--- src/rtl/ps2_key_decoder.sv ---
// PS/2 scan-code set 2 decoder: turns receiver bytes into make/break key
// events, tracks shift/ctrl/alt, and queues events in a show-ahead FIFO.
module ps2_key_decoder #(
    parameter int FIFO_DEPTH = 8
) (
    input  logic                          clk,
    input  logic                          reset_n,
    input  logic                          scan_ready,
    input  logic [7:0]                    scan_code,
    output logic                          event_valid,
    input  logic                          event_ready,
    output logic [9:0]                    event_data,
    output logic [$clog2(FIFO_DEPTH):0]   fifo_count,
    output logic                          shift,
    output logic                          ctrl,
    output logic                          alt,
    output logic                          overflow,
    input  logic                          clear_overflow
);

    localparam int PTR_W = $clog2(FIFO_DEPTH);

    typedef enum logic [2:0] {
        S_IDLE,
        S_EXT,
        S_BRK,
        S_EXT_BRK,
        S_PAUSE
    } state_t;

    state_t           state, state_nxt;
    logic [2:0]       skip, skip_nxt;
    logic             scan_ready_q;
    logic             byte_acc;
    logic             emit;
    logic [9:0]       emit_data;
    logic             lshift, rshift, lctrl, rctrl, lalt, ralt;
    logic [9:0]       mem [FIFO_DEPTH];
    logic [PTR_W-1:0] rd_ptr, wr_ptr;
    logic             full, push, pop;

    assign byte_acc = scan_ready & ~scan_ready_q;

    // Edge detector on the receiver's ready level; resets high so a level
    // already asserted at reset release is not taken as a new byte.
    always_ff @(posedge clk or negedge reset_n) begin
        if (!reset_n) scan_ready_q <= 1'b1;
        else          scan_ready_q <= scan_ready;
    end

    // Parser state and pause byte counter.
    always_ff @(posedge clk or negedge reset_n) begin
        if (!reset_n) begin
            state <= S_IDLE;
            skip  <= '0;
        end else begin
            state <= state_nxt;
            skip  <= skip_nxt;
        end
    end

    // Prefix parsing: one step per accepted byte, producing at most one event.
    always_comb begin
        state_nxt = state;
        skip_nxt  = skip;
        emit      = 1'b0;
        emit_data = '0;
        if (byte_acc) begin
            case (state)
                S_IDLE: begin
                    if (scan_code == 8'hE0) state_nxt = S_EXT;
                    else if (scan_code == 8'hF0) state_nxt = S_BRK;
                    else if (scan_code == 8'hE1) begin
                        state_nxt = S_PAUSE;
                        skip_nxt  = 3'd7;
                    end else if (scan_code != 8'h00 && scan_code != 8'hFF) begin
                        emit      = 1'b1;
                        emit_data = {2'b00, scan_code};
                    end
                end
                S_EXT: begin
                    if (scan_code == 8'hF0) state_nxt = S_EXT_BRK;
                    else if (scan_code == 8'hE0) state_nxt = S_EXT;
                    else begin
                        state_nxt = S_IDLE;
                        if (scan_code != 8'h12 && scan_code != 8'h59) begin
                            emit      = 1'b1;
                            emit_data = {2'b01, scan_code};
                        end
                    end
                end
                S_BRK: begin
                    state_nxt = S_IDLE;
                    emit      = 1'b1;
                    emit_data = {2'b10, scan_code};
                end
                S_EXT_BRK: begin
                    state_nxt = S_IDLE;
                    if (scan_code != 8'h12 && scan_code != 8'h59) begin
                        emit      = 1'b1;
                        emit_data = {2'b11, scan_code};
                    end
                end
                S_PAUSE: begin
                    skip_nxt = skip - 3'd1;
                    if (skip <= 3'd1) begin
                        state_nxt = S_IDLE;
                        emit      = 1'b1;
                        emit_data = {2'b01, 8'h77};
                    end
                end
                default: state_nxt = S_IDLE;
            endcase
        end
    end

    // Modifier flags follow every emitted event, even one the FIFO drops.
    always_ff @(posedge clk or negedge reset_n) begin
        if (!reset_n) begin
            lshift <= 1'b0;
            rshift <= 1'b0;
            lctrl  <= 1'b0;
            rctrl  <= 1'b0;
            lalt   <= 1'b0;
            ralt   <= 1'b0;
        end else if (emit) begin
            case (emit_data[8:0])
                {1'b0, 8'h12}: lshift <= ~emit_data[9];
                {1'b0, 8'h59}: rshift <= ~emit_data[9];
                {1'b0, 8'h14}: lctrl  <= ~emit_data[9];
                {1'b1, 8'h14}: rctrl  <= ~emit_data[9];
                {1'b0, 8'h11}: lalt   <= ~emit_data[9];
                {1'b1, 8'h11}: ralt   <= ~emit_data[9];
                default: ;
            endcase
        end
    end

    assign shift = lshift | rshift;
    assign ctrl  = lctrl | rctrl;
    assign alt   = lalt | ralt;

    assign full        = (fifo_count == (PTR_W+1)'(FIFO_DEPTH));
    assign event_valid = (fifo_count != '0);
    assign pop         = event_valid & event_ready;
    // A pop on the same edge frees the slot, so a full FIFO still accepts.
    assign push        = emit & (~full | pop);
    assign event_data  = event_valid ? mem[rd_ptr] : '0;

    // FIFO pointers, occupancy and sticky overflow (set beats clear).
    always_ff @(posedge clk or negedge reset_n) begin
        if (!reset_n) begin
            rd_ptr     <= '0;
            wr_ptr     <= '0;
            fifo_count <= '0;
            overflow   <= 1'b0;
        end else begin
            if (pop)  rd_ptr <= rd_ptr + 1'b1;
            if (push) wr_ptr <= wr_ptr + 1'b1;
            case ({push, pop})
                2'b10:   fifo_count <= fifo_count + 1'b1;
                2'b01:   fifo_count <= fifo_count - 1'b1;
                default: ;
            endcase
            if (emit & ~push)        overflow <= 1'b1;
            else if (clear_overflow) overflow <= 1'b0;
        end
    end

    // Event storage; contents are qualified by the occupancy count.
    always_ff @(posedge clk) begin
        if (push) mem[wr_ptr] <= emit_data;
    end

endmodule

--- config.mk ---
export PLATFORM = asap7
export DESIGN_NAME = ps2_key_decoder
export DESIGN_NICKNAME = d
export VERILOG_FILES = /design/src/rtl/ps2_key_decoder.sv
export SDC_FILE = /design/constraint.sdc
export NUM_CORES = 1
export LEC_CHECK = 0
export BUFFER_PORTS_ARGS = -buffer_cell BUFx2_ASAP7_75t_R
export CAP_MARGIN = 20
export CORE_UTILIZATION = 40
export CORNER = TC
export CTS_BUF_LIST = BUFx8_ASAP7_75t_R
export CTS_CLUSTER_DIAMETER = 5
export DETAILED_ROUTE_END_ITERATION = 10
export GPL_TIMING_DRIVEN = 0
export PLACE_DENSITY = 0.6
export SLEW_MARGIN = 20
export SYNTH_ARGS = -nofsm -noshare
export SYNTH_HDL_FRONTEND = slang
export SYNTH_SLANG_ARGS = --single-unit
export TNS_END_PERCENT = 50
--- constraint.sdc ---
# times in ps, capacitances in fF
create_clock -name clk -period 1250 [get_ports clk]
set_clock_uncertainty 20 [all_clocks]
set_input_delay 250 -clock clk [delete_from_list [all_inputs] [get_ports clk]]
set_output_delay 250 -clock clk [all_outputs]
set_load 2 [all_outputs]
# Word level (Yosys, flattened, before mapping)
# Memories as Yosys holds them, arrays and structs flattened.
# Cells that the tools add are included.
# word_totals
ff_bits,24
ramBits,80
input_bits,13
output_inout_bits,19
elab_cells,110
memories,1
# classes
addsub,5
order_cmp,1
n_eq_ne,24
muxes,38
bitwise_logic,12
n_reduce_logical,16
# mem_list
name,depth,width,read_ports,rd_ports_with_merged_regs,write_ports,line_no,rtl
mem,8,10,1,0,1,38,logic [9:0] mem [FIFO_DEPTH];
# ops
cell,count
one-hot mux 10 bit (5 select lines),1
2-to-1 mux 9 bit,4
2-to-1 mux 8 bit,4
2-to-1 mux 10 bit,3
"equality test 9 x 5 -> 1 bit, second input constant",3
"equality test 8 bit, second input constant",3
2-to-1 mux 3 bit,7
"equality test 9 bit, second input constant",2
2-to-1 mux 1 bit,14
AND reduction 2 bit,6
"equality test 9 x 7 -> 1 bit, second input constant",1
one-hot mux 3 bit (3 select lines),1
"inequality test 2 bit, second input constant",4
"inequality test 8 x 5 -> 1 bit, second input constant",1
"inequality test 8 x 7 -> 1 bit, second input constant",1
"inequality test 8 bit, second input constant",1
one-hot mux 4 bit (2 select lines),1
nonzero test 8 bit,1
"adder 3 x 1 -> 3 bit, second input constant",2
"equality test 3 x 2 -> 1 bit, second input constant",2
one-hot mux 3 bit (2 select lines),1
nonzero test 2 bit,3
one-hot mux 1 bit (5 select lines),1
AND reduction 5 bit,1
18 further kinds,28

# Longest topological paths before layout
# Gate-level depths: netlist of the first run.
# logic_depth
ltp_word,12
mapped_depth,12
ltp_nobuf,9

# Worst setup path after synthesis of the first run
# Ideal clock, no wire load.
# synth_path
path_kind,input-to-reg
start,input scan_code[6]
end,register fifo_count[2]
setup_time_ps,8.6
arrival_ps,592.3
required_time_ps,1221.4
setup_slack_ps,629.1
path_stages,12
n_path_buf,3
path_cell_list,BUFx3 -> OR4x1 -> OR5x1 -> OA211x2 -> BUFx6f -> AOI22x1 -> AND4x1 -> BUFx2 -> FAx1 -> AOI21x1 -> AO32x1 -> XNOR2x2
# synth_via
elab_chain_cells,11
elab_cells_between_ends,23
cone_classes,eq/ne (8); mux (10); bitwise (1); reduce/logical (4)
# synth_lines
element,line_no,rtl
"start, declared",9,"input logic [7:0] scan_code,"
inequality test 8 bit or nonzero test 8 bit (tied branches),76,end else if (scan_code != 8'h00 && scan_code != 8'hFF) begin
logical AND 1 bit,76,
2-to-1 mux 1 bit,76,
2-to-1 mux 1 bit,73,else if (scan_code == 8'hE1) begin
2-to-1 mux 1 bit,72,else if (scan_code == 8'hF0) state_nxt = S_BRK;
2-to-1 mux 1 bit,71,if (scan_code == 8'hE0) state_nxt = S_EXT;
one-hot mux 1 bit (5 select lines) *,69,case (state)
2-to-1 mux 1 bit *,68,if (byte_acc) begin
bitwise AND 1 bit *,147,assign push = emit & (~full | pop);
equality test 2 x 1 -> 1 bit or equality test 2 bit (tied branches),160,"case ({push, pop})"
one-hot mux 4 bit (2 select lines) or nonzero test 2 bit (tied branches),n/a,
"end signal, assigned",161,2'b10: fifo_count <= fifo_count + 1'b1;
"end signal, assigned",162,2'b01: fifo_count <= fifo_count - 1'b1;
"end, declared",13,"output logic [$clog2(FIFO_DEPTH):0] fifo_count,"
# Every way passes the cells marked *; elsewhere a longest branch is shown, timed or not.
# A chain may end at the register's enable or synchronous reset.

# Worst setup path in the final report of the first run
# layout_path
start,register rd_ptr[1]
end,output event_data[0]
# layout_via
elab_chain_cells,2
# layout_lines
element,line_no,rtl
"start, declared",39,"logic [PTR_W-1:0] rd_ptr, wr_ptr;"
"start signal, assigned",158,if (pop) rd_ptr <= rd_ptr + 1'b1;
memory (8 x 10 bit),n/a,
2-to-1 mux 10 bit,148,assign event_data = event_valid ? mem[rd_ptr] : '0;
"end, declared",12,"output logic [9:0] event_data,"
# No other way between the ends.

==> results of run 1 <==
## sequential cells by signal, indices dropped and copies added (netlist names)
register      cells
ralt              1
lshift            1
wr_ptr            3
skip              3
overflow          1
fifo_count        4
state             3
rshift            1
lctrl             1
mem              80
scan_ready_q      1
lalt              1
rctrl             1
rd_ptr            3
## report_power, final
part           total, µW  internal [µW]  switching [µW]
clock               61.8           28.6            33.2
sequential           204            174            30.4
combinational        278            130             147
total                544            333             211
## cell families after synthesis
logic type | share of synthesized area, %
fa+ha+maj | 0.244
compound gates | 26.7
simple gates | 23.7
flops | 38.7
other cells | 0.0522
buf+inv | 9.26
xor+xnor | 1.36
## placed cells by master (no fill, tap or decap), drive strengths merged, types with 3 or more instances in the layout
cell type,instances
BUF,86
DFFHQN,80
INV,70
NAND2,61
AO21,60
AND3,53
OA211,45
AOI21,44
OAI21,34
OR3,30
DFFASRHQN,24
TIEHI,24
AND4,17
OA21,13
NOR2,12
AND2,12
OR4,11
OR5,7
XNOR2,7
OR2,4
AND5,3
AO32,3
## layer usage
layer	up-vias	track usage, %	routed length, µm
M7	-	0	0
M6	0	0	0
M5	0	1.80	34
M4	34	1.63	127
M3	317	19.3	1020
M2	3442	19.8	745
M1	2346	-	-
## worst min-delay path by stage
stage	to	from	cells after the start
floorplan	mem[5][9]	mem[5][9]	1
global placement	mem[1][6]	mem[1][6]	1
detailed placement	mem[7][9]	mem[7][9]	1
CTS	mem[3][0]	mem[3][0]	1
global route	mem[1][5]	mem[1][5]	1
finish	mem[1][6]	mem[1][6]	1
## through the flow
stage	power [µW]	utilization [%]	setup slack, ps	cells	area, µm²
floorplan	435	-	629	669	84.8
global placement	482	43.5	599	800	89.7
detailed placement	485	43.5	596	800	89.7
CTS	545	44.5	629	815	91.8
global route	562	44.5	616	815	91.8
finish	544	44.5	628	815	91.8
## final cells by class
type                            instances  area (µm²)
Fill cell                            1045         115
Multi-Input combinational cell        425        43.6
Sequential cell                       104        32.4
Buffer                                 51        4.91
Tap cell                              106        3.09
Inverter                               65        2.84
Timing Repair Buffer                   25        1.82
Clock buffer                           10        1.75
Tie cell                               24        1.05
Clock inverter                          5       0.321
==> report_table.html, run 1 <==
<table>
<tr><th>Metric</th><th>Value</th></tr>
<tr><th colspan="2">Setup path</th></tr>
<tr><td>Terminus of the critical flop-to-flop path</td><td>mem[4][8]</td></tr>
<tr><td>Number of gates on the worst path with buffers counted</td><td>7</td></tr>
<tr><td>Endpoint class of the critical path</td><td>output port</td></tr>
<tr><td>Worst-case register-to-register setup slack</td><td>approximately 850 ps</td></tr>
<tr><td>Reg-to-reg startpoint</td><td>state[0]</td></tr>
<tr><td>Worst path slowest cell</td><td>DFFASRHQNx1_ASAP7_75t_R</td></tr>
<tr><td>Crit Path Max Fanout</td><td>10</td></tr>
<tr><td>End of the critical path</td><td>event_data[0]</td></tr>
<tr><td>Launch point of the worst path</td><td>rd_ptr[1]</td></tr>
<tr><td>Number of cells traversed by the worst register-to-register path</td><td>10</td></tr>
<tr><td>Critical path class</td><td>register to output port</td></tr>
<tr><td>Cell with the most instances on the worst path</td><td>BUFx2_ASAP7_75t_R</td></tr>
<tr><td>Startpoint types</td><td>register</td></tr>
<tr><td>WP data required</td><td>980 ps</td></tr>
<tr><td>Largest stage delay on the critical path</td><td>55 ps</td></tr>
<tr><td>Worst EP arrival</td><td>352 ps</td></tr>
<tr><td>Cell chain of the critical path</td><td>BUFx2 -&gt; INVx1 -&gt; BUFx2 -&gt; OA211x2 -&gt; OR3x1 -&gt; AND3x1 -&gt; BUFx2</td></tr>
<tr><td>CP Buf/Inv Count</td><td>4</td></tr>
<tr><td>Category of cells accounting for the largest share of critical-path delay</td><td>buffers and inverters</td></tr>
<tr><th colspan="2">Timing</th></tr>
<tr><td>Final worst-path cycle share</td><td>49.7%</td></tr>
<tr><td>Achievable clock frequency</td><td>1.61 GHz</td></tr>
<tr><td>Max-slew violation total from the final report</td><td>0</td></tr>
<tr><td>Slew HR</td><td>between 60% and 70%</td></tr>
<tr><td>Pin slew with the least headroom to its limit</td><td>approximately 110 ps</td></tr>
<tr><td>Final Hold Slack</td><td>32.9 ps</td></tr>
<tr><td>Final count of hold timing violations</td><td>0</td></tr>
<tr><td>Unrepaired setup endpoints after global routing</td><td>false</td></tr>
<tr><td>Setup TNS Final</td><td>0 ps</td></tr>
<tr><td>Number of failing setup endpoints in the final timing report</td><td>0</td></tr>
<tr><td>Min Clock Period, post-route</td><td>622 ps</td></tr>
<tr><th colspan="2">Yosys</th></tr>
<tr><td>Register area share after synthesis</td><td>38.7%</td></tr>
<tr><td>Library cell with the largest summed area after synthesis</td><td>DFFHQNx1_ASAP7_75t_R</td></tr>
<tr><td>Warnings from Yosys</td><td>1</td></tr>
<tr><td>Ys flop type</td><td>DFFHQNx1_ASAP7_75t_R</td></tr>
<tr><td>Mean area per synthesized cell</td><td>0.130 µm²</td></tr>
<tr><td>Number of flip-flops and latches in the synthesized netlist</td><td>104</td></tr>
<tr><td>Most common cell in the synthesized netlist</td><td>DFFHQNx1_ASAP7_75t_R</td></tr>
<tr><td>Biggest area contributors in the synthesized netlist</td><td>DFFHQNx1_ASAP7_75t_R 28%, DFFASRHQNx1_ASAP7_75t_R 11%, OA211x2_ASAP7_75t_R 6.3%, AOI21x1_ASAP7_75t_R 6.1%, AND3x1_ASAP7_75t_R 5.5%</td></tr>
<tr><td>Area share of the largest cell type after synthesis</td><td>27.8%</td></tr>
<tr><td>Commonest cells in the synthesized netlist</td><td>80 x DFFHQNx1_ASAP7_75t_R, 65 x INVx1_ASAP7_75t_R, 53 x AND3x1_ASAP7_75t_R, 53 x NAND2x1_ASAP7_75t_R, 48 x AO21x1_ASAP7_75t_R</td></tr>
<tr><td>Count of mapped cells out of synthesis</td><td>around 650</td></tr>
<tr><td>Synth cell types</td><td>35</td></tr>
<tr><td>FFs w/ async S/R, synth</td><td>23.1%</td></tr>
<tr><td>Syn Std Cell Area</td><td>83.8 µm²</td></tr>
<tr><th colspan="2">Drt</th></tr>
<tr><td>Routed Wire Length</td><td>between 1.5 and 2 mm</td></tr>
<tr><td>Pre-Repair DR Iteration Count</td><td>4</td></tr>
<tr><td>Routed wire per std cell</td><td>2.37 µm</td></tr>
<tr><td>Initial DRC count</td><td>159</td></tr>
<tr><td>Number of DRC violations after detailed routing</td><td>0</td></tr>
<tr><td>Via Count</td><td>between 6000 and 7000</td></tr>
<tr><td>Post-route ant nets</td><td>0</td></tr>
<tr><td>Avg Vias per Cell</td><td>7.53</td></tr>
<tr><th colspan="2">Placed design</th></tr>
<tr><td>Count of input and output buffers</td><td>25</td></tr>
<tr><td>DP Wirelength</td><td>1.43 mm</td></tr>
<tr><td>Gp weighted congestion</td><td>0.567</td></tr>
<tr><th colspan="2">Die</th></tr>
<tr><td>Initial standard-cell utilization of the core</td><td>40.6%</td></tr>
<tr><td>Die X</td><td>16.5 µm</td></tr>
<tr><td>I/O pins</td><td>32</td></tr>
<tr><td>Placeable core region</td><td>206 µm²</td></tr>
<tr><td>Die area</td><td>271 µm²</td></tr>
<tr><td>Site row count</td><td>53</td></tr>
<tr><td>Vertical die dimension</td><td>16.5 µm</td></tr>
<tr><th colspan="2">Clocking</th></tr>
<tr><td>Maximum level of the CTS H-tree</td><td>3</td></tr>
<tr><td>Post-CTS Resized</td><td>0</td></tr>
<tr><td>Post-CTS Setup Repair Bufs</td><td>0</td></tr>
<tr><td>Clock Path Buffers</td><td>2</td></tr>
<tr><td>Clk Tree Root Cell</td><td>BUFx8_ASAP7_75t_R</td></tr>
<tr><td>Clock insertion delay at the later pin of the skew report</td><td>57 ps</td></tr>
<tr><td>Clock tree from TritonCTS</td><td>built</td></tr>
<tr><td>Clock tree sinks</td><td>around 100</td></tr>
<tr><td>Number of CTS-inserted buffers</td><td>9</td></tr>
<tr><td>Clock edge transition at the registers on the reported setup and hold paths</td><td>18 ps</td></tr>
<tr><td>CTS hold repair buffers</td><td>0</td></tr>
<tr><th colspan="2">Global route</th></tr>
<tr><td>Sum of overflow across all layers after global routing</td><td>0</td></tr>
<tr><td>Largest net degree at the start of global routing</td><td>25</td></tr>
<tr><td>Global-route wire length before repair</td><td>2.96 mm</td></tr>
<tr><td>Tot GR Track Use</td><td>under 10%</td></tr>
<tr><td>Via count of the first global-routing pass</td><td>5651</td></tr>
<tr><th colspan="2">Cells and area</th></tr>
<tr><td>Syn-to-layout area delta</td><td>9.54%</td></tr>
<tr><td># diodes</td><td>0</td></tr>
<tr><td>Number of nets in the layout</td><td>between 700 and 800</td></tr>
<tr><td>Fraction of final layout cells sized beyond drive strength 1</td><td>a little over a quarter</td></tr>
<tr><th colspan="2">Min path</th></tr>
<tr><td>Worst min path class</td><td>register to register</td></tr>
<tr><th colspan="2">Job</th></tr>
<tr><td>Max-cap check violation count</td><td>0</td></tr>
<tr><th colspan="2">Run status</th></tr>
<tr><td>Status</td><td>complete, no violations</td></tr>
<tr><th colspan="2">Pwr</th></tr>
<tr><td>Power per cell area</td><td>around 5900 mW/mm²</td></tr>
<tr><td>Worst ir drop on vdd</td><td>about 1.4 mV</td></tr>
<tr><td>Leakage power of the design</td><td>0.0739 µW</td></tr>
</table>
No activity file was read; power rests on OpenSTA's default activity.
==> inputs of run 2 (changes only) <==
Settings changed: PLACE_DENSITY 0.6 to 0.62.
Clock period 1250 ps to 520 ps, I/O delays scaled along.
==> report_table.html, run 2 (same netlist as run 1, synthesis figures left out) <==
<table>
<tr><th>Metric</th><th>Value</th></tr>
<tr><th colspan="2">Run status</th></tr>
<tr><td>Status</td><td>complete, no violations</td></tr>
<tr><th colspan="2">Die</th></tr>
<tr><td>Die X</td><td>16.5 µm</td></tr>
<tr><td>Site row count</td><td>53</td></tr>
<tr><td>Die area</td><td>271 µm²</td></tr>
<tr><td>Initial standard-cell utilization of the core</td><td>about two fifths</td></tr>
<tr><td>Vertical die dimension</td><td>between 15 and 20 µm</td></tr>
<tr><td>I/O pins</td><td>32</td></tr>
<tr><td>Placeable core region</td><td>206 µm²</td></tr>
<tr><th colspan="2">Global route</th></tr>
<tr><td>Global-route wire length before repair</td><td>2.99 mm</td></tr>
<tr><td>Sum of overflow across all layers after global routing</td><td>0</td></tr>
<tr><td>Largest net degree at the start of global routing</td><td>25</td></tr>
<tr><td>Tot GR Track Use</td><td>8.85%</td></tr>
<tr><td>Via count of the first global-routing pass</td><td>5687</td></tr>
<tr><th colspan="2">Min path</th></tr>
<tr><td>Beginning of the worst hold path</td><td>scan_ready</td></tr>
<tr><td>Worst min path class</td><td>input pin to register</td></tr>
<tr><td>Worst Hold Endpoint</td><td>scan_ready_q</td></tr>
<tr><td>Hold path depth</td><td>1</td></tr>
<tr><th colspan="2">Setup path</th></tr>
<tr><td>Critical path class</td><td>register to output port</td></tr>
<tr><td>Worst-case register-to-register setup slack</td><td>121 ps</td></tr>
<tr><td>Endpoint class of the critical path</td><td>output port</td></tr>
<tr><td>Reg-to-reg startpoint</td><td>state[0]</td></tr>
<tr><td>Number of cells traversed by the worst register-to-register path</td><td>10</td></tr>
<tr><td>WP data required</td><td>396 ps</td></tr>
<tr><td>Worst EP arrival</td><td>approximately 350 ps</td></tr>
<tr><td>Crit Path Max Fanout</td><td>10</td></tr>
<tr><td>Startpoint types</td><td>register</td></tr>
<tr><td>Terminus of the critical flop-to-flop path</td><td>mem[4][8]</td></tr>
<tr><th colspan="2">Clocking</th></tr>
<tr><td>Post-CTS Resized</td><td>0</td></tr>
<tr><td>CTS hold repair buffers</td><td>0</td></tr>
<tr><td>Clock tree sinks</td><td>104</td></tr>
<tr><td>Clock insertion delay at the later pin of the skew report</td><td>about 57 ps</td></tr>
<tr><td>Clk Tree Root Cell</td><td>BUFx8_ASAP7_75t_R</td></tr>
<tr><td>Clock Path Buffers</td><td>2</td></tr>
<tr><td>Number of CTS-inserted buffers</td><td>9</td></tr>
<tr><td>Clock tree from TritonCTS</td><td>built</td></tr>
<tr><td>Clock edge transition at the registers on the reported setup and hold paths</td><td>20 ps</td></tr>
<tr><td>Post-CTS Setup Repair Bufs</td><td>0</td></tr>
<tr><td>Maximum level of the CTS H-tree</td><td>3</td></tr>
<tr><th colspan="2">Placed design</th></tr>
<tr><td>Count of input and output buffers</td><td>25</td></tr>
<tr><td>DP Wirelength</td><td>1.41 mm</td></tr>
<tr><td>Total cell area at the placement stage</td><td>about 90 µm²</td></tr>
<tr><td>Gp weighted congestion</td><td>0.573</td></tr>
<tr><th colspan="2">Drt</th></tr>
<tr><td>M4 routed WL</td><td>155 µm</td></tr>
<tr><td>Number of DRC violations after detailed routing</td><td>0</td></tr>
<tr><td>Via Count</td><td>around 6200</td></tr>
<tr><td>Routed Wire Length</td><td>between 1.5 and 2 mm</td></tr>
<tr><td>Routed wire per std cell</td><td>between 2 and 2.5 µm</td></tr>
<tr><td>M2 WL</td><td>between 700 and 800 µm</td></tr>
<tr><td>Pre-Repair DR Iteration Count</td><td>4</td></tr>
<tr><td>Amount of wire on M3 after detailed routing</td><td>968 µm</td></tr>
<tr><td>Initial DRC count</td><td>170</td></tr>
<tr><td>Post-route ant nets</td><td>0</td></tr>
<tr><td>Avg Vias per Cell</td><td>7.62</td></tr>
<tr><th colspan="2">Job</th></tr>
<tr><td>Max-cap check violation count</td><td>0</td></tr>
<tr><th colspan="2">Timing</th></tr>
<tr><td>Setup TNS Final</td><td>0 ps</td></tr>
<tr><td>Number of failing setup endpoints in the final timing report</td><td>0</td></tr>
<tr><td>Pin slew with the least headroom to its limit</td><td>118 ps</td></tr>
<tr><td>Final count of hold timing violations</td><td>0</td></tr>
<tr><td>Unrepaired setup endpoints after global routing</td><td>false</td></tr>
<tr><td>Max-slew violation total from the final report</td><td>0</td></tr>
<tr><td>Slew HR</td><td>63.1%</td></tr>
<tr><td>Final Hold Slack</td><td>32.7 ps</td></tr>
<tr><td>Min Clock Period, post-route</td><td>474 ps</td></tr>
<tr><td>Final worst-path cycle share</td><td>91.1%</td></tr>
<tr><td>Achievable clock frequency</td><td>roughly 2.1 GHz</td></tr>
<tr><th colspan="2">Cells and area</th></tr>
<tr><td>Max reg flops</td><td>80</td></tr>
<tr><td>Syn-to-layout area delta</td><td>10.0%</td></tr>
<tr><td>Number of nets in the layout</td><td>~700</td></tr>
<tr><td>Fraction of final layout cells sized beyond drive strength 1</td><td>between 20% and 30%</td></tr>
<tr><td>Fin util</td><td>~45%</td></tr>
<tr><td># diodes</td><td>0</td></tr>
<tr><td>Registers with the highest flip-flop counts</td><td>mem x80, fifo_count x4</td></tr>
<tr><td>Final Instance Area</td><td>between 90 and 100 µm²</td></tr>
<tr><td>Commonest non-fill, non-tap cell in the layout</td><td>DFFHQNx1_ASAP7_75t_R</td></tr>
<tr><td>Commonest non-fill, non-tap cells in the layout</td><td>80 x DFFHQNx1_ASAP7_75t_R, 65 x INVx1_ASAP7_75t_R, 60 x BUFx2_ASAP7_75t_R, 53 x AND3x1_ASAP7_75t_R, 53 x NAND2x1_ASAP7_75t_R</td></tr>
<tr><td>Largest register by flop count</td><td>mem</td></tr>
<tr><th colspan="2">Pwr</th></tr>
<tr><td>Power per cell area</td><td>14300 mW/mm²</td></tr>
<tr><td>Worst ir drop on vdd</td><td>4.16 mV</td></tr>
<tr><td>Leakage power of the design</td><td>0.0741 µW</td></tr>
</table>
-- run 2: cell count changes in the layout (fill, tap and decap cells not counted), sizes merged --
| cell | change |
|---|---|
| CKINVDC | +1 |
-- run 2: worst max path at each step --
stage | startpoint | to | slack [ps] | cells past startpoint
floorplan | scan_code[6] | fifo_count[2] | 45 | 12
CTS | rd_ptr[1] | event_data[2] | 48 | 7
finish | rd_ptr[1] | event_data[2] | 46 | 7
detailed placement | scan_code[5] | mem[4][8] | 13 | 11
global route | rd_ptr[1] | event_data[2] | 35 | 7
global placement | scan_code[5] | mem[4][8] | 15 | 11
-- run 2: per-stage QoR --
step	power, µW	setup slack, ps	std cells
2_1_floorplan	1050	45.1	669
3_3_place_gp	1160	14.9	800
3_5_place_dp	1170	12.6	800
4_1_cts	1320	48.5	816
5_1_grt	1360	34.5	816
6_report	1310	46.2	816
-- run 2: area by class of cell --
type	count	area [µm²]
multi-input combinational	425	43.6
clock inverter	6	0.714
sequential	104	32.4
clock buffer	10	1.75
tie	24	1.05
tap	106	3.09
inverter	65	2.84
fill	1065	114
buffer	51	4.91
timing repair buffer	25	1.82
-- run 2: critical path: stages (launching register included) --
cell                     delay (ps)
DFFASRHQNx1_ASAP7_75t_R          55
BUFx2_ASAP7_75t_R                33
INVx1_ASAP7_75t_R                38
BUFx2_ASAP7_75t_R                42
OA211x2_ASAP7_75t_R              43
OR3x1_ASAP7_75t_R                33
AND3x1_ASAP7_75t_R               21
BUFx2_ASAP7_75t_R                22
-- run 2: power breakdown --
part	internal, µW	leakage [µW]	total, µW	switching, µW
logic	313	0.0486	666	353
clock network	71.0	0.00296	157	86.5
registers	418	0.0225	491	73.3
-- run 2: metal layers --
layer	track usage (%)	up-vias	part of all wire (%)
M7	0	-	0
M6	0	0	0
M5	1.54	0	1.5
M4	2.31	29	8.1
M3	18.1	335	50
M2	21.0	3505	40
M1	-	2347	-
==> inputs of run 3 (changes only) <==
Settings changed: CELL_PAD_IN_SITES_DETAIL_PLACEMENT set to 1, CELL_PAD_IN_SITES_GLOBAL_PLACEMENT set to 2, CORE_ASPECT_RATIO set to 0.75, CORE_UTILIZATION 40 to 38, PLACE_DENSITY 0.62 to 0.81.
==> report_table.html, run 3 (same netlist as run 1, synthesis figures left out) <==
<table>
<tr><th>Metric</th><th>Value</th></tr>
<tr><th colspan="2">Setup path</th></tr>
<tr><td>Cell chain of the critical path</td><td>BUFx2 -&gt; INVx1 -&gt; BUFx2 -&gt; OA211x2 -&gt; OR3x1 -&gt; AND3x1 -&gt; BUFx2</td></tr>
<tr><td>Crit Path Max Fanout</td><td>10</td></tr>
<tr><td>Largest stage delay on the critical path</td><td>56 ps</td></tr>
<tr><td>Critical path class</td><td>register to output port</td></tr>
<tr><td>Startpoint types</td><td>register</td></tr>
<tr><td>Cell with the most instances on the worst path</td><td>BUFx2_ASAP7_75t_R</td></tr>
<tr><td>WP data required</td><td>396 ps</td></tr>
<tr><td>Worst path slowest cell</td><td>DFFASRHQNx1_ASAP7_75t_R</td></tr>
<tr><td>Worst EP arrival</td><td>approximately 360 ps</td></tr>
<tr><td>Endpoint class of the critical path</td><td>output port</td></tr>
<tr><th colspan="2">Job</th></tr>
<tr><td>Max-cap check violation count</td><td>0</td></tr>
<tr><th colspan="2">Clocking</th></tr>
<tr><td>Clock edge transition at the registers on the reported setup and hold paths</td><td>22 ps</td></tr>
<tr><td>Number of CTS-inserted buffers</td><td>9</td></tr>
<tr><td>Post-CTS Resized</td><td>0</td></tr>
<tr><td>Post-CTS Setup Repair Bufs</td><td>0</td></tr>
<tr><td>Clock tree sinks</td><td>104</td></tr>
<tr><td>Clock tree from TritonCTS</td><td>built</td></tr>
<tr><td>CTS hold repair buffers</td><td>0</td></tr>
<tr><td>Clock insertion delay at the later pin of the skew report</td><td>between 50 and 60 ps</td></tr>
<tr><td>Clk Tree Root Cell</td><td>BUFx8_ASAP7_75t_R</td></tr>
<tr><td>Clock Path Buffers</td><td>2</td></tr>
<tr><td>Maximum level of the CTS H-tree</td><td>3</td></tr>
<tr><th colspan="2">Drt</th></tr>
<tr><td>Routed wire per std cell</td><td>2.70 µm</td></tr>
<tr><td>Routed Wire Length</td><td>2.17 mm</td></tr>
<tr><td>Via Count</td><td>6321</td></tr>
<tr><td>M2 WL</td><td>1.01 mm</td></tr>
<tr><td>Pre-Repair DR Iteration Count</td><td>4</td></tr>
<tr><td>Post-route ant nets</td><td>0</td></tr>
<tr><td>Number of DRC violations after detailed routing</td><td>0</td></tr>
<tr><td>Amount of wire on M3 after detailed routing</td><td>988 µm</td></tr>
<tr><td>M4 routed WL</td><td>about 140 µm</td></tr>
<tr><td>Initial DRC count</td><td>182</td></tr>
<tr><td>Avg Vias per Cell</td><td>7.86</td></tr>
<tr><th colspan="2">Timing</th></tr>
<tr><td>Pin slew with the least headroom to its limit</td><td>130 ps</td></tr>
<tr><td>Unrepaired setup endpoints after global routing</td><td>false</td></tr>
<tr><td>Number of failing setup endpoints in the final timing report</td><td>0</td></tr>
<tr><td>Min Clock Period, post-route</td><td>~480 ps</td></tr>
<tr><td>Max-slew violation total from the final report</td><td>0</td></tr>
<tr><td>Final worst-path cycle share</td><td>93.1%</td></tr>
<tr><td>Setup TNS Final</td><td>0 ps</td></tr>
<tr><td>Final count of hold timing violations</td><td>0</td></tr>
<tr><td>Slew HR</td><td>59.2%</td></tr>
<tr><td>Achievable clock frequency</td><td>just over 2 GHz</td></tr>
<tr><th colspan="2">Pwr</th></tr>
<tr><td>Share of total power in combinational logic</td><td>between 50% and 60%</td></tr>
<tr><td>Power per cell area</td><td>14500 mW/mm²</td></tr>
<tr><td>Cell Int Power</td><td>803 µW</td></tr>
<tr><td>Net switching power</td><td>530 µW</td></tr>
<tr><td>Sequential power share</td><td>36.8%</td></tr>
<tr><td>Clock Power Share</td><td>12.3%</td></tr>
<tr><td>Worst ir drop on vdd</td><td>between 3 and 4 mV</td></tr>
<tr><td>Leakage power of the design</td><td>0.0743 µW</td></tr>
<tr><td>Power consumption</td><td>1330 µW</td></tr>
<tr><td>Sw Ratio</td><td>39.7%</td></tr>
<tr><th colspan="2">Cells and area</th></tr>
<tr><td>Fraction of final layout cells sized beyond drive strength 1</td><td>27.0%</td></tr>
<tr><td>Footprint of the flip-flops and latches</td><td>~32 µm²</td></tr>
<tr><td>Number of nets in the layout</td><td>around 720</td></tr>
<tr><td>Final Instance Area</td><td>91.9 µm²</td></tr>
<tr><td># diodes</td><td>0</td></tr>
<tr><td>Registers with the highest flip-flop counts</td><td>mem x80, fifo_count x4</td></tr>
<tr><td>Largest register by flop count</td><td>mem</td></tr>
<tr><td>Fin util</td><td>42.3%</td></tr>
<tr><td>Commonest non-fill, non-tap cell in the layout</td><td>DFFHQNx1_ASAP7_75t_R</td></tr>
<tr><td>FILL cells</td><td>around 1400</td></tr>
<tr><td>Area of combinational cells with multiple inputs</td><td>about 44 µm²</td></tr>
<tr><td>Syn-to-layout area delta</td><td>9.69%</td></tr>
<tr><td>Commonest non-fill, non-tap cells in the layout</td><td>80 x DFFHQNx1_ASAP7_75t_R, 65 x INVx1_ASAP7_75t_R, 60 x BUFx2_ASAP7_75t_R, 53 x AND3x1_ASAP7_75t_R, 53 x NAND2x1_ASAP7_75t_R</td></tr>
<tr><td>Max reg flops</td><td>80</td></tr>
<tr><th colspan="2">Global route</th></tr>
<tr><td>Via count of the first global-routing pass</td><td>5877</td></tr>
<tr><td>Largest net degree at the start of global routing</td><td>25</td></tr>
<tr><td>Sum of overflow across all layers after global routing</td><td>0</td></tr>
<tr><td>Global-route wire length before repair</td><td>roughly 3.3 mm</td></tr>
<tr><td>Tot GR Track Use</td><td>9.34%</td></tr>
<tr><th colspan="2">Placed design</th></tr>
<tr><td>DP Wirelength</td><td>around 1.6 mm</td></tr>
<tr><td>Count of input and output buffers</td><td>25</td></tr>
<tr><td>Gp weighted congestion</td><td>0.566</td></tr>
<tr><td>Total cell area at the placement stage</td><td>89.4 µm²</td></tr>
<tr><th colspan="2">Die</th></tr>
<tr><td>Placeable core region</td><td>~220 µm²</td></tr>
<tr><td>Die area</td><td>285 µm²</td></tr>
<tr><td>I/O pins</td><td>32</td></tr>
<tr><td>Vertical die dimension</td><td>14.9 µm</td></tr>
<tr><td>Initial standard-cell utilization of the core</td><td>38.6%</td></tr>
<tr><td>Site row count</td><td>47</td></tr>
<tr><td>Die X</td><td>19.1 µm</td></tr>
<tr><th colspan="2">Run status</th></tr>
<tr><td>Status</td><td>complete, no violations</td></tr>
<tr><th colspan="2">Min path</th></tr>
<tr><td>Worst min path class</td><td>input pin to register</td></tr>
</table>
[run 3: cell count changes in the layout (fill, tap and decap cells not counted)]
cell                      change
CKINVDCx5p33_ASAP7_75t_R      -1
CKINVDCx8_ASAP7_75t_R         +1
INVx2_ASAP7_75t_R             -1
INVx3_ASAP7_75t_R             -1
INVx4_ASAP7_75t_R             -1
INVx5_ASAP7_75t_R             +3
[run 3: area by class of cell]
type / instances / area share [%]
Sequential cell: 104 / 35.3
Tap cell: 94 / 2.98
Buffer: 51 / 5.35
Multi-Input combinational cell: 425 / 47.4
Timing Repair Buffer: 25 / 1.98
Clock inverter: 6 / 0.872
Clock buffer: 10 / 1.90
Tie cell: 24 / 1.14
Inverter: 65 / 3.09
[run 3: metal layers]
| layer | global-route usage (%) | vias to the layer above | part of all wire [%] |
|---|---|---|---|
| M2 | 24.5 | 3638 | 47 |
| M4 | 2.02 | 37 | 6.5 |
| M7 | 0 | - | 0 |
| M5 | 1.55 | 0 | 1.2 |
| M1 | - | 2347 | - |
| M6 | 0 | 0 | 0 |
| M3 | 17.4 | 299 | 46 |
[run 3: per-stage QoR]
step,setup slack (ps),cells,hold slack [ps]
3_5_place_dp,14.0,788,33.2
3_3_place_gp,17.5,788,32.5
2_1_floorplan,45.1,669,31.5
4_1_cts,38.8,804,29.3
6_report,35.7,804,29.9
5_1_grt,25.1,804,26.8
[run 3: critical path: cells and delay by family, from the launching register on]
kind	cells	cell delay [ps]
AO/OA/AOI/OAI	1	47
AND/OR/NAND/NOR	2	57
buffers and inverters	4	138
flip-flops	1	56
[run 3: worst paths after layout]
path                                  from            end  slack (ps)  cells after the start
min in group asynchronous          reset_n       state[2]          39                      1
worst min register to register   mem[3][6]      mem[3][6]          33                      1
worst max register to register    state[0]      mem[7][1]         119                     11
worst max-delay path             rd_ptr[1]  event_data[5]          36                      7
worst min-delay path            scan_ready   scan_ready_q          30                      1
max in group asynchronous          reset_n   scan_ready_q         384                      1
[run 3: power groups by stage]
stage          sequential (µW)  combinational, µW  clock, µW
2_1_floorplan              492                553          0
3_3_place_gp               500                666          0
3_5_place_dp               502                675          0
4_1_cts                    492                677        167
5_1_grt                    498                711        173
6_report                   491                678        164
